**config.mk**
```make
export PLATFORM = ihp-sg13g2
export DESIGN_NAME = live_generator_mc
export DESIGN_NICKNAME = d
export VERILOG_FILES = /design/src/rtl/live_generator_mc.sv
export SDC_FILE = /design/constraint.sdc
export NUM_CORES = 1
export LEC_CHECK = 0
export BUFFER_PORTS_ARGS = -buffer_cell sg13g2_buf_2
export CAP_MARGIN = 20
export CORE_ASPECT_RATIO = 0.75
export CORE_MARGIN = 25
export CORE_UTILIZATION = 60
export CTS_CLUSTER_DIAMETER = 80
export DETAILED_ROUTE_END_ITERATION = 10
export PLACE_DENSITY = 0.78
export SKIP_CTS_REPAIR_TIMING = 1
export SLEW_MARGIN = 20
export SYNTH_ARGS = -nofsm -noshare
export SYNTH_HDL_FRONTEND = slang
export SYNTH_SLANG_ARGS = --single-unit
```
**constraint.sdc**
```tcl
create_clock -name clk -period 3.3 [get_ports clk]
set_input_delay 0.66 -clock clk [delete_from_list [all_inputs] [get_ports clk]]
set_output_delay 0.66 -clock clk [all_outputs]
set_load 0.02 [all_outputs]
```
**src/rtl/live_generator_mc.sv**
```systemverilog
// live_generator_mc
//   Multi-channel, run-time configurable liveness/heartbeat generator.
//   Each of NCH channels runs a counter 0..period-1 and produces a square,
//   inverted-square or pulse heartbeat plus a one-cycle tick at every wrap.
//   Configuration writes are held per channel and take effect at the next
//   wrap so period changes never glitch the outputs. A global sync restarts
//   every counter and applies all held writes at once.
//
//   Optional feature: define HB_WATCHDOG_EN to add a per-channel watchdog
//   that monitors external heartbeats (hb_in) and raises hb_lost when no
//   rising edge is seen for WD_LIMIT cycles.
//
// Ports
//   clk         in   1       system clock
//   rst_n       in   1       asynchronous active-low reset
//   sync        in   1       synchronous restart of all channel counters
//   cfg_we      in   1       configuration write strobe
//   cfg_ch      in   CH_W    target channel (>= NCH is ignored)
//   cfg_period  in   CNT_W   new period in clk cycles
//   cfg_mode    in   2       00 off, 01 square, 10 pulse, 11 inverted square
//   q           out  NCH     per-channel heartbeat, registered
//   tick        out  NCH     per-channel 1-cycle wrap pulse, registered
//   hb_in       in   NCH     monitored heartbeats (HB_WATCHDOG_EN only)
//   hb_lost     out  NCH     watchdog expired flags (HB_WATCHDOG_EN only)
module live_generator_mc #(
    parameter int              NCH        = 4,
    parameter int              CNT_W      = 30,
    parameter logic [CNT_W-1:0] DEF_PERIOD = 30'h2000_0000,
    parameter int              CH_W       = 4
`ifdef HB_WATCHDOG_EN
    ,
    parameter logic [31:0]     WD_LIMIT   = 32'd1000000
`endif
) (
    input  logic             clk,
    input  logic             rst_n,
    input  logic             sync,
    input  logic             cfg_we,
    input  logic [CH_W-1:0]  cfg_ch,
    input  logic [CNT_W-1:0] cfg_period,
    input  logic [1:0]       cfg_mode,
    output logic [NCH-1:0]   q,
    output logic [NCH-1:0]   tick
`ifdef HB_WATCHDOG_EN
    ,
    input  logic [NCH-1:0]   hb_in,
    output logic [NCH-1:0]   hb_lost
`endif
);

    localparam logic [1:0] MODE_OFF   = 2'b00;
    localparam logic [1:0] MODE_SQ    = 2'b01;
    localparam logic [1:0] MODE_PULSE = 2'b10;
    localparam logic [1:0] MODE_INV   = 2'b11;

    logic [CNT_W-1:0] cnt         [NCH];
    logic [CNT_W-1:0] period      [NCH];
    logic [1:0]       mode        [NCH];
    logic [CNT_W-1:0] pend_period [NCH];
    logic [1:0]       pend_mode   [NCH];
    logic [NCH-1:0]   pend_vld;

    logic [CNT_W-1:0] ld_period   [NCH];
    logic [1:0]       ld_mode     [NCH];
    logic [NCH-1:0]   en;
    logic [NCH-1:0]   wrap;
    logic [NCH-1:0]   wr;
    logic [NCH-1:0]   load;
    logic [NCH-1:0]   sq;
    logic [NCH-1:0]   tick_nxt;
    logic [NCH-1:0]   q_nxt;

    // High for the upper half of the period; odd periods give the low
    // phase the extra cycle (period 5 -> high for cnt 3,4).
    function automatic logic square(input logic [CNT_W-1:0] c,
                                    input logic [CNT_W-1:0] p);
        return c >= (p - (p >> 1));
    endfunction

    always_comb begin
        for (int i = 0; i < NCH; i++) begin
            en[i]       = (mode[i] != MODE_OFF) && (period[i] >= CNT_W'(2));
            wrap[i]     = en[i] && (cnt[i] == period[i] - CNT_W'(1));
            wr[i]       = cfg_we && (cfg_ch == CH_W'(i));
            // A disabled channel reloads every cycle, so writes to it land
            // immediately; a running one reloads only at wrap or sync.
            load[i]     = sync || wrap[i] || !en[i];
            sq[i]       = square(cnt[i], period[i]);
            tick_nxt[i] = wrap[i] && !sync;

            // A write in the load cycle itself beats an older held value.
            ld_period[i] = period[i];
            ld_mode[i]   = mode[i];
            if (wr[i]) begin
                ld_period[i] = cfg_period;
                ld_mode[i]   = cfg_mode;
            end else if (pend_vld[i]) begin
                ld_period[i] = pend_period[i];
                ld_mode[i]   = pend_mode[i];
            end

            q_nxt[i] = 1'b0;
            if (en[i]) begin
                case (mode[i])
                    MODE_SQ:    q_nxt[i] = sq[i];
                    MODE_INV:   q_nxt[i] = ~sq[i];
                    MODE_PULSE: q_nxt[i] = tick_nxt[i];
                    default:    q_nxt[i] = 1'b0;
                endcase
            end
        end
    end

    // Counter / config state and the registered output stage.
    always_ff @(posedge clk or negedge rst_n) begin
        if (!rst_n) begin
            for (int i = 0; i < NCH; i++) begin
                cnt[i]         <= '0;
                period[i]      <= DEF_PERIOD;
                mode[i]        <= MODE_SQ;
                pend_period[i] <= '0;
                pend_mode[i]   <= MODE_OFF;
            end
            pend_vld <= '0;
            q        <= '0;
            tick     <= '0;
        end else begin
            for (int i = 0; i < NCH; i++) begin
                if (load[i]) begin
                    cnt[i]      <= '0;
                    period[i]   <= ld_period[i];
                    mode[i]     <= ld_mode[i];
                    pend_vld[i] <= 1'b0;
                end else begin
                    cnt[i] <= cnt[i] + CNT_W'(1);
                    if (wr[i]) begin
                        pend_period[i] <= cfg_period;
                        pend_mode[i]   <= cfg_mode;
                        pend_vld[i]    <= 1'b1;
                    end
                end
                q[i]    <= q_nxt[i];
                tick[i] <= tick_nxt[i];
            end
        end
    end

`ifdef HB_WATCHDOG_EN
    logic [NCH-1:0] hb_prev;
    logic [31:0]    wd_cnt [NCH];

    always_ff @(posedge clk or negedge rst_n) begin
        if (!rst_n) begin
            hb_prev <= '0;
            hb_lost <= '0;
            for (int i = 0; i < NCH; i++) begin
                wd_cnt[i] <= '0;
            end
        end else begin
            hb_prev <= hb_in;
            for (int i = 0; i < NCH; i++) begin
                if (mode[i] == MODE_OFF) begin
                    wd_cnt[i]  <= '0;
                    hb_lost[i] <= 1'b0;
                end else if (hb_in[i] && !hb_prev[i]) begin
                    wd_cnt[i]  <= '0;
                    hb_lost[i] <= 1'b0;
                end else if (wd_cnt[i] != WD_LIMIT) begin
                    // Saturate at the limit; hb_lost rises with the count
                    // reaching it and then holds until the next edge.
                    wd_cnt[i] <= wd_cnt[i] + 32'd1;
                    if (wd_cnt[i] + 32'd1 == WD_LIMIT) begin
                        hb_lost[i] <= 1'b1;
                    end
                end
            end
        end
    end
`else
    // No watchdog in this build: hb_in/hb_lost do not exist.
`endif

endmodule

```
Word-level counts from Yosys, hierarchy flattened:

Index checks and enable logic that the tools add are counted.
Widths: inputs -> output; s select.

* flip-flop bits (word level): 388
* output and inout port bits: 8
* word-level logic and storage cells: 159

* add/subtract/negate cells: 12
* magnitude comparators: 8
* equal/unequal tests: 19
* mux-type cells: 36
* bitwise operators: 8
* reductions and logical operators: 50

Operators by type and width (count)
* $mux 30: 12
* $add 30x1->30 const B: 4
* $eq 30x30->1: 4
* $ge 30x2->1 const B: 4
* $ge 30x30->1: 4
* $sub 30x1->30 const B: 4
* $sub 30x29->30: 4
* $reduce_bool 2->1: 12
* $eq 2x2->1 const B: 8
* $logic_and 1x1->1: 16
* $mux 2: 8
* $reduce_and 2->1: 8
* $mux 1: 12
* $pmux 1 s3: 4
* $eq 2x1->1 const B: 4
* $eq 4x2->1 const B: 2
* $logic_or 1x1->1: 8
* $not 1->1: 8
* $logic_not 1->1: 5
* $eq 4x1->1 const B: 1
* $logic_not 4->1: 1

Depth between registers and ports, before layout:

Gate-level depths: netlist (run 1).

* depth in word-level cells: 7
* depth in mapped cells: 22
* gate-level depth less buffers: 14

Worst setup path before layout (run 1):

Ideal clock, no wire load.

* path type: reg2reg
* start point: register cnt[90] (netlist bit)
* end point: register cnt[119] (netlist bit)
* arrival: 2657 ps
* data required time: 3181 ps
* setup slack: 524 ps
* cell stages (with the launch flop): 22
* path buffers: 7
* clock period less this slack: 2776 ps
* path through: dfrbpq_1 buf_16 and4_1 buf_8 nand4_1 nor4_2 and4_1 buf_2 and3_2 buf_8 nand3_1 nor2_2 and3_2 buf_8 and4_1 buf_8 and4_2 and2_2 buf_8 nand3_1 xnor2_1 nor2_2

* word-level cells in the longest chain between the ends: 5
* elaborated cells on any way between the ends: 6

RTL lines
* from (decl): line 56 `logic [CNT_W-1:0] cnt [NCH];`
* from (signal, indexed assignment): line 135 `cnt[i] <= cnt[i] + CNT_W'(1);`
* branches (longest 4 deep; another with $add 30x1->30)
* $mux 30 (*): line 129 `if (load[i]) begin`

Mark *: on every way between the ends.
A chain may end at the register's enable or synchronous reset.

Worst setup path after layout (run 1):

* start point: register period[63] (netlist bit)
* end point: register period[63] (netlist bit)

* word-level cells in the longest chain between the ends: 6
* elaborated cells on any way between the ends: 9

RTL lines
* from (decl): line 57 `logic [CNT_W-1:0] period [NCH];`
* from (signal, indexed assignment): line 131 `period[i] <= ld_period[i];`
* $sub 30x1->30 / $ge 30x2->1 (equally long branches): line 83, 82
* $eq 30x30->1 / $logic_and 1x1->1 (equally long branches): line 83, 82
* $logic_and 1x1->1: line 83 `wrap[i] = en[i] && (cnt[i] == period[i] - CNT_W'(1));`
* $logic_or 1x1->1: line 87 `load[i] = sync || wrap[i] || !en[i];`
* $logic_or 1x1->1 (*): line 87
* $reduce_and 2->1 (no source line) (*)

Every way passes the cells marked *; elsewhere a longest branch is shown, timed or not.

==> flow_summary_export.csv, run 1 <==
group,metric,value,unit
detailed_routing,drc_errors,0,
clock_network,cts_num_sinks,388,
detailed_routing,routed_wl,101900,um
synth,ys_types,37,
synth,yosysSeqAreaShare,37.73,%
sta,tns,0,ns
hold_path,whs_path_depth,2,
clock_network,cts_tree,"built",
worst_setup_path,cpPeakStageDelay,0.36,ns
detailed_routing,via_per_inst,7.168,
synth,synth_ff_type,"dfrbpq_1",
synth,synth_cells,3415,
run,drv_cap,0,
finish,layout-area-overhead-vs-synth,2.914,%
synth,synth_top_cells_by_area,"dfrbpq_1 38%, mux2_1 9.4%, xnor2_1 6.4%",
sta,post-route-period-util,93.63,%
worst_setup_path,r2r_cells,16,
power_and_ir_drop,vdd_drop_max,6.419,mV
synth,syn_area,50380,sq um
placement,place_congestion,0.5178,
sta,worst_slew_pin_slew,0.5775,ns
clock_network,ctsHtreeMaxLevel,3,
finish,multi_input_area,26520,sq um
finish,register_area,19010,sq um
detailed_routing,wire_per_inst,30.35,um
clock_network,cts_buffers,58,
finish,nets,3390,
status,status,"complete, no violations",
hold_path,hp-class,"reg2reg",
die,initial_core_util,60.44,%
detailed_routing,drtPass1Iterations,5,
detailed_routing,drt-initial-drc-count,1969,
sta,grt_setup_unrepaired,"no",
die,tap_cells,0,
sta,hold_viol,0,
sta,drv_fanout,0,
global_route,grt_pass1_vias,23698,
worst_setup_path,crit_required,3.46,ns
global_route,grt_overflow,0,
clock_network,clkLatencyLatePin,0.30,ns
worst_setup_path,worstPathArrival,3.25,ns
sta,fmax,323.7,MHz
worst_setup_path,crit_path_end_kind,"flip-flop",
global_route,grt_pass1_wl,160000,um
detailed_routing,ant_nets,0,
worst_setup_path,critPathKind,"reg2reg",
power_and_ir_drop,p_leak,2282,nW
power_and_ir_drop,p_per_area,350.7,nW/um^2
worst_setup_path,regToRegSetupSlack,0.21,ns
die,die_h,300.9,um
die,die_w,384.6,um
sta,drv_slew,0,
worst_setup_path,critPathLaunchType,"flip-flop",
sta,whs,0.3117,ns
finish,fin_util,62.20,%
worst_setup_path,crit_family,"simple AND/OR/NAND/NOR gates",
global_route,grt_max_degree,9,
die,die_area,115700,sq um
die,num_rows,66,
finish,n_fill_cell,4129,
synth,yosys.area.top_type_share,37.73,%
placement,dp_slack,0.1125,ns
detailed_routing,vias,24070,
finish,antenna_cells,0,
die,fp.coreArea,83350,sq um
sta,fin_skew,0.01371,ns
power_and_ir_drop,finalPower,18.18,mW
finish,drive_gt1_share,4.795,%
synth,synth_common_cells,"388 x dfrbpq_1, 334 x nor2_1, 304 x buf_1, 262 x mux2_1, 246 x a21oi_1",
global_route,grtUsageTotal,11.24,%
synth,syn-num-nets,3455,
sta,period_minus_slack,3.090,ns
detailed_routing,wl_metal2,48100,um
synth,yosysWarnings,1,
placement,port_buffers,47,
synth,syn_avg_cell_area,14.75,sq um
synth,synth.most_common_cell,"dfrbpq_1",
worst_setup_path,cp_slowest_cell,"nor4_1",
worst_setup_path,path_cells,"nor4_1 > buf_1 > nand3_1 > nor4_1 > and2_1 > o21ai_1 > a221oi_1 > nand4_1 > nor4_1 > nand4_1 > nand2_1 > and2_1 > buf_1 > buf_1 > nor2_1 > a21oi_1",
clock_network,cts_buffer_depth,3,
detailed_routing,wl_metal3,47460,um
worst_setup_path,cp.buffers_inverters,3,
clock_network,path_clk_slew,0.03,ns
synth,yosysTopAreaCell,"dfrbpq_1",
die,io_pins,48,
worst_setup_path,crit_fanout,7,
sta,finalWorstSetupSlack,0.2103,ns
worst_setup_path,cp.depth,16,
detailed_routing,dr_wl_metal4,6144,um
clock_network,cts_root_buf,"buf_16",
placement,dpl.hpwl,77430,um
sta,relSlewSlack,76.97,%
sta,setup_viol,0,
global_route,antenna_found_initial,0,
synth,ys_ff_latch,388,
## cell families (layout without fill, tap and decap cells)
family,after synthesis,after routing,share of synthesized area [%]
AO/OA/AOI/OAI,562,562,10.94
XOR/XNOR,305,305,8.788
buffers and inverters,591,534,9.653
flip-flops,388,388,37.73
multiplexers,262,262,9.437
AND/OR/NAND/NOR,1307,1307,23.45
## area by class of cell
type	count	share of cell area [%]
multi-input cells	2436	51.16
flip-flops and latches	388	36.66
clock buffers	65	5.687
repair buffers	339	5.120
inverters	127	1.333
clock inverters	3	0.03500
## registers in the layout, indices dropped and copies added, names as in the netlist
register / flops
cnt: 120
pend_period: 120
period: 120
mode: 8
pend_mode: 8
pend_vld: 4
q: 4
tick: 4
## metrics by stage
step           instances  cell area (sq um)
2_1_floorplan       3415              50380
3_3_place_gp        3286              48830
3_5_place_dp        3286              48830
4_1_cts             3354              51790
5_1_grt             3358              51840
6_report            3358              51840
## cell usage in the layout, fill, tap and decap left out, drive strengths merged
cell type,instances
buf,404
nor3,110
and3,25
nand2,211
a21o,28
nor4,87
inv,130
nand3,109
dfrbpq,388
a221oi,44
nor2b,69
nand4,80
nor2,344
a21oi,246
o21ai,204
or4,16
and2,94
or3,18
xnor2,221
nand3b,23
a22oi,40
nand2b,59
xor2,84
and4,32
or2,30
mux2,262
## per-layer routing
layer   GRT usage [%]  share of wire (%)
Metal5              0               0.21
Metal3          18.91                 47
Metal4         0.4774                6.0
Metal2          26.37                 47
## where the power goes
group / switching, mW / total (mW) / internal, mW
registers: 0.869 / 8.79 / 7.93
logic: 2.94 / 5.08 / 2.13
clock network: 1.45 / 4.31 / 2.86
total: 5.26 / 18.2 / 12.9
## worst paths after layout
path | startpoint | end
min in group asynchronous | rst_n | pend_period[5]$_DFFE_PN0P_
worst min-delay path | pend_vld[0]$_DFFE_PN0P_ | pend_vld[0]$_DFFE_PN0P_
worst max-delay path | period[63]$_DFFE_PN0P_ | period[63]$_DFFE_PN0P_
worst min register to register | pend_vld[0]$_DFFE_PN0P_ | pend_vld[0]$_DFFE_PN0P_
max in group asynchronous | rst_n | period[56]$_DFFE_PN0P_
worst max register to register | period[63]$_DFFE_PN0P_ | period[63]$_DFFE_PN0P_
## worst min-delay path: cells and delay by family, from the launching register on
family | cells | cell delay [ns]
flip-flops | 1 | 0.18
AND/OR/NAND/NOR | 2 | 0.10
Power figures use the tool's default switching activity.
==> inputs of run 2 (changes only) <==
--- a/config.mk
+++ b/config.mk
@@ -9,10 +9,10 @@
 export CAP_MARGIN = 20
 export CORE_ASPECT_RATIO = 0.75
 export CORE_MARGIN = 25
-export CORE_UTILIZATION = 60
+export CORE_UTILIZATION = 30
 export CTS_CLUSTER_DIAMETER = 80
 export DETAILED_ROUTE_END_ITERATION = 10
-export PLACE_DENSITY = 0.78
+export GPL_ROUTABILITY_DRIVEN = 0
 export SKIP_CTS_REPAIR_TIMING = 1
 export SLEW_MARGIN = 20
 export SYNTH_ARGS = -nofsm -noshare
==> run 2 against run 1 <==
  * Total power fell by 0.12%
  * Register-to-register slack improved by 0.05 ns
  * Die area rose by 83%
  * Clock power barely moved
  * Routed wire length rose by 1.2%
  * Critical path depth fell by 1
  * Via count fell by 5.3%
  * Critical endpoint is now period[34]$_DFFE_PN0P_
==> flow_summary_export.csv, run 2 (synthesis gave the netlist of run 1 again) <==
group,metric,value,unit
worst_setup_path,crit_family,"simple AND/OR/NAND/NOR gates",
sta,fin_skew,0.01346,ns
finish,layout_commonest_cell,"dfrbpq_1",
die,io_pins,48,
global_route,grt_max_degree,9,
detailed_routing,vias,22800,
worst_setup_path,crit_required,3.46,ns
worst_setup_path,worstPathArrival,3.20,ns
worst_setup_path,regToRegSetupSlack,0.26,ns
worst_setup_path,rr_startpoint,"period[38]$_DFFE_PN0P_",
placement,port_buffers,47,
die,num_rows,93,
finish,layout-area-overhead-vs-synth,2.950,%
run,drv_cap,0,
placement,dpl.hpwl,80780,um
worst_setup_path,cpPeakStageDelay,0.29,ns
detailed_routing,drc_errors,0,
sta,relSlewSlack,80.09,%
finish,mostFrequentLayoutCells,"388 x dfrbpq_1, 334 x nor2_1, 293 x buf_1",
worst_setup_path,r2r_cells,15,
sta,drv_fanout,0,
global_route,grt_pass1_wl,159900,um
clock_network,cts_buffer_depth,3,
global_route,busiest_layer,"Metal2",
power_and_ir_drop,p_per_area,350.1,nW/um^2
worst_setup_path,crit_fanout,8,
global_route,grt_use_metal3,11.81,%
clock_network,cts_buffers,58,
die,fp.coreArea,166000,sq um
status,status,"complete, no violations",
worst_setup_path,startpoint,"period[38]$_DFFE_PN0P_",
worst_setup_path,cp.buffers_inverters,2,
detailed_routing,drtPass1Iterations,5,
global_route,use_metal4,0.04672,%
sta,post-route-period-util,92.08,%
clock_network,path_clk_slew,0.03,ns
power_and_ir_drop,finalPower,18.16,mW
global_route,grtUsagemetal2,12.80,%
sta,period_minus_slack,3.039,ns
sta,fmax,329.1,MHz
die,initial_core_util,30.34,%
placement,placed_area,48880,sq um
sta,hold_viol,0,
power_and_ir_drop,vdd_drop_max,9.684,mV
finish,nets,3403,
worst_setup_path,cp.depth,15,
worst_setup_path,r2r_end,"period[34]$_DFFE_PN0P_",
worst_setup_path,crit_end,"period[34]$_DFFE_PN0P_",
die,tap_cells,0,
detailed_routing,wl_metal3,53710,um
clock_network,clkLatencyLatePin,0.29,ns
clock_network,cts_root_buf,"buf_16",
sta,worst_slew_pin_slew,0.4992,ns
global_route,grt_overflow,0,
detailed_routing,via_per_inst,6.764,
detailed_routing,dr_wl_metal4,2319,um
global_route,grt_pass1_vias,23647,
finish,reg.largest.list,"cnt x120, pend_period x120, period x120",
clock_network,cts_tree,"built",
detailed_routing,wire_per_inst,30.60,um
sta,drv_slew,0,
power_and_ir_drop,p_leak,7388,nW
worst_setup_path,critPathLaunchType,"flip-flop",
detailed_routing,wl_metal2,46820,um
detailed_routing,drt-initial-drc-count,1346,
worst_setup_path,critPathKind,"reg2reg",
finish,drive_gt1_share,4.598,%
finish,layoutNonFillerInstCount,3371,
sta,grt_setup_unrepaired,"no",
global_route,grtUsageTotal,6.172,%
global_route,antenna_found_initial,2,
die,die_w,523.2,um
clock_network,cts_num_sinks,388,
worst_setup_path,crit_path_end_kind,"flip-flop",
die,die_h,404.9,um
finish,fin_area,51860,sq um
detailed_routing,ant_nets,0,
hold_path,hp-class,"reg2reg",
detailed_routing,routed_wl,103200,um
finish,antenna_cells,0,
placement,dp_cells,3303,
clock_network,ctsHtreeMaxLevel,3,
worst_setup_path,path_cells,"nor4_2 > and3_1 > nand4_1 > nor2_1 > nand2_1 > a21oi_1 > o21ai_1 > or4_1 > nor4_1 > nand4_1 > nand2_1 > and2_1 > buf_1 > buf_8 > mux2_1",
sta,setup_viol,0,
hold_path,hp-start,"pend_vld[0]$_DFFE_PN0P_",
die,die_area,211800,sq um
sta,tns,0,ns
worst_setup_path,cp_slowest_cell,"nor2_1",
## run 2: cell types whose count changed in the layout (fill, tap and decap cells not counted), sizes merged
cell / previous run / this run
buf: 404 / 417
## run 2: power by group
| group | switching, mW | total (mW) | internal (mW) |
|---|---|---|---|
| registers | 0.833 | 8.76 | 7.92 |
| clock network | 1.47 | 4.34 | 2.86 |
| logic | 2.93 | 5.06 | 2.13 |
| total | 5.23 | 18.2 | 12.9 |
## run 2: layout make-up
class	count	area, sq um
Multi-Input combinational cell	2436	26520
Clock buffer	65	2948
Clock inverter	3	18.14
Fill cell	10849	114200
Timing Repair Buffer	352	2676
Inverter	127	691.3
Sequential cell	388	19010
## run 2: routing by layer
metal	share of wire (%)	vias up
Metal5	0.29	-
Metal2	45	10688
Metal4	2.2	15
Metal1	-	11713
Metal3	52	384
## run 2: worst min-delay path by stage
stage	end	slack [ns]	cells past startpoint
3_5_place_dp	pend_vld[0]$_DFFE_PN0P_	0.30	2
2_1_floorplan	q[1]$_DFF_PN0_	0.28	2
4_1_cts	pend_vld[0]$_DFFE_PN0P_	0.30	2
5_1_grt	pend_period[103]$_DFFE_PN0P_	0.32	1
6_report	pend_vld[0]$_DFFE_PN0P_	0.31	2
3_3_place_gp	pend_vld[0]$_DFFE_PN0P_	0.30	2
## run 2: metrics by stage
step / util (%) / hold slack [ns] / setup WS, ns
floorplan: - / 0.2805 / 0.5240
detailed placement: 29.44 / 0.2965 / 0.3133
global placement: 29.44 / 0.3012 / 0.3912
global route: 31.24 / 0.3214 / 0.006276
CTS: 31.23 / 0.3047 / 0.2818
finish: 31.24 / 0.3072 / 0.2612
## run 2: worst register-to-register path, delay by kind of cell, from the launching register on
kind | cells | stage delay [ns]
buffers and inverters | 2 | 0.32
AO/OA/AOI/OAI | 2 | 0.18
flip-flops | 1 | 0.24
multiplexers | 1 | 0.16
AND/OR/NAND/NOR | 10 | 2.01
==> inputs of run 3 (changes only) <==
--- a/config.mk
+++ b/config.mk
@@ -13,6 +13,7 @@
 export CTS_CLUSTER_DIAMETER = 80
 export DETAILED_ROUTE_END_ITERATION = 10
 export GPL_ROUTABILITY_DRIVEN = 0
+export RECOVER_POWER = 25
 export SKIP_CTS_REPAIR_TIMING = 1
 export SLEW_MARGIN = 20
 export SYNTH_ARGS = -nofsm -noshare
==> constraint.sdc (replaced) <==
create_clock -name clk -period 3.3 [get_ports clk]
set_input_delay 0.66 -clock clk [delete_from_list [all_inputs] [get_ports clk]]
set_output_delay 0.66 -clock clk [all_outputs]
set_load 0.1 [all_outputs]
==> run 3 against run 2 <==
  * Total power rose by 0.29%
  * Setup slack improved by 0.0048 ns
  * Maximum frequency rose by 0.16%
  * Final cell count did not move
  * Worst hold slack about the same
  * Routed wire length hardly changed
  * Global-route usage unchanged
  * Sequential share of layout area barely moved
  * Largest power group unchanged
  * Highest routed layer unchanged
==> flow_summary_export.csv, run 3 (synthesis gave the netlist of run 1 again) <==
group,metric,value,unit
status,status,"complete, no violations",
detailed_routing,wire_per_inst,30.59,um
sta,relSlewSlack,80.15,%
sta,hold_viol,0,
clock_network,clkLatencyLatePin,0.29,ns
finish,fin_util,31.23,%
power_and_ir_drop,p_leak,7387,nW
sta,worst_slew_pin_slew,0.4978,ns
finish,layout-area-overhead-vs-synth,2.921,%
finish,reg.largest.list,"cnt x120, pend_period x120, period x120",
global_route,grt_pass1_vias,23647,
power_and_ir_drop,p_per_area,351.3,nW/um^2
worst_setup_path,worstPathArrival,3.20,ns
hold_path,hp-class,"reg2reg",
clock_network,ctsHtreeMaxLevel,3,
die,io_pins,48,
sta,fmax,329.6,MHz
finish,nets,3403,
clock_network,cts_root_buf,"buf_16",
sta,period_minus_slack,3.034,ns
finish,mostFrequentLayoutCells,"388 x dfrbpq_1, 334 x nor2_1, 301 x buf_1",
die,initial_core_util,30.34,%
finish,multi_input_area,26520,sq um
clock_network,cts_buffer_depth,3,
sta,grt_setup_unrepaired,"no",
worst_setup_path,crit_required,3.46,ns
clock_network,cts_tree,"built",
detailed_routing,drtPass1Iterations,5,
worst_setup_path,critPathLaunchType,"flip-flop",
finish,n_fill_cell,10853,
die,fp.coreArea,166000,sq um
placement,dpl.hpwl,80780,um
global_route,grtUsageTotal,6.172,%
detailed_routing,drc_errors,0,
die,die_area,211800,sq um
global_route,grt_overflow,0,
sta,tns,0,ns
global_route,grt_max_degree,9,
sta,drv_fanout,0,
finish,layout_commonest_cell,"dfrbpq_1",
detailed_routing,ant_nets,0,
worst_setup_path,crit_fanout,8,
detailed_routing,drt-initial-drc-count,1309,
sta,post-route-period-util,91.94,%
clock_network,cts_buffers,58,
sta,finalWorstSetupSlack,0.2660,ns
finish,drive_gt1_share,4.361,%
worst_setup_path,crit_path_end_kind,"flip-flop",
placement,dp_slack,0.3133,ns
run,drv_cap,0,
worst_setup_path,critPathKind,"reg2reg",
clock_network,cts_num_sinks,388,
detailed_routing,via_per_inst,6.757,
finish,register_area,19010,sq um
power_and_ir_drop,vdd_drop_max,9.685,mV
die,tap_cells,0,
detailed_routing,routed_wl,103100,um
finish,antenna_cells,0,
detailed_routing,vias,22779,
clock_network,path_clk_slew,0.03,ns
die,die_h,404.9,um
sta,fin_skew,0.01334,ns
die,num_rows,93,
sta,drv_slew,0,
placement,port_buffers,47,
global_route,grt_pass1_wl,159900,um
global_route,antenna_found_initial,2,
die,die_w,523.2,um
sta,setup_viol,0,
run 3: changes by cell type in the layout (fill, tap and decap cells not counted):
cell	delta
buf_1	+8
buf_2	-8
run 3: power by group:
part | switching, mW | internal (mW)
sequential | 0.830 | 7.92
combinational | 2.98 | 2.13
clock | 1.48 | 2.86
total | 5.29 | 12.9
run 3: path summary, 6_finish.rpt:
check | startpoint | endpoint | slack [ns] | depth (start not counted)
max | period[38]$_DFFE_PN0P_ | period[34]$_DFFE_PN0P_ | 0.27 | 15
min | pend_vld[0]$_DFFE_PN0P_ | pend_vld[0]$_DFFE_PN0P_ | 0.31 | 2
max reg2reg | period[38]$_DFFE_PN0P_ | period[34]$_DFFE_PN0P_ | 0.27 | 15
min reg2reg | pend_vld[0]$_DFFE_PN0P_ | pend_vld[0]$_DFFE_PN0P_ | 0.31 | 2
max in group asynchronous | rst_n | cnt[40]$_DFF_PN0_ | 1.46 | 5
min in group asynchronous | rst_n | pend_period[0]$_DFFE_PN0P_ | 1.05 | 2
run 3: area by class of cell:
cell class	instances	area share, %
clock buffers	65	5.687
repair buffers	352	5.134
multi-input cells	2436	51.15
flip-flops and latches	388	36.66
clock inverters	3	0.03499
inverters	127	1.333
run 3: metal layers:
layer	GRT usage, %	vias up	routed length, um
Metal1	-	11717	-
Metal2	12.80	10685	46830
Metal3	11.81	362	53700
Metal4	0.04672	15	2261
Metal5	0.04944	-	316
run 3: per-stage QoR:
| step | hold WS, ns | instance area, sq um | cells | power, mW |
|---|---|---|---|---|
| 2_1_floorplan | 0.2805 | 50380 | 3415 | 12.62 |
| 3_3_place_gp | 0.3012 | 48880 | 3303 | 13.71 |
| 3_5_place_dp | 0.2965 | 48880 | 3303 | 13.79 |
| 4_1_cts | 0.3047 | 51850 | 3371 | 18.13 |
| 5_1_grt | 0.3214 | 51850 | 3371 | 19.02 |
| 6_report | 0.3072 | 51850 | 3371 | 18.21 |
run 3: worst max-delay path, cell delays in order (launching register included):
cell,delay (ns)
dfrbpq_1,0.24
nor4_2,0.22
and3_1,0.18
nand4_1,0.27
nor2_1,0.29
nand2_1,0.16
a21oi_1,0.11
o21ai_1,0.07
or4_1,0.22
nor4_1,0.11
nand4_1,0.17
nand2_1,0.16
and2_1,0.23
buf_1,0.19
buf_8,0.13
mux2_1,0.16
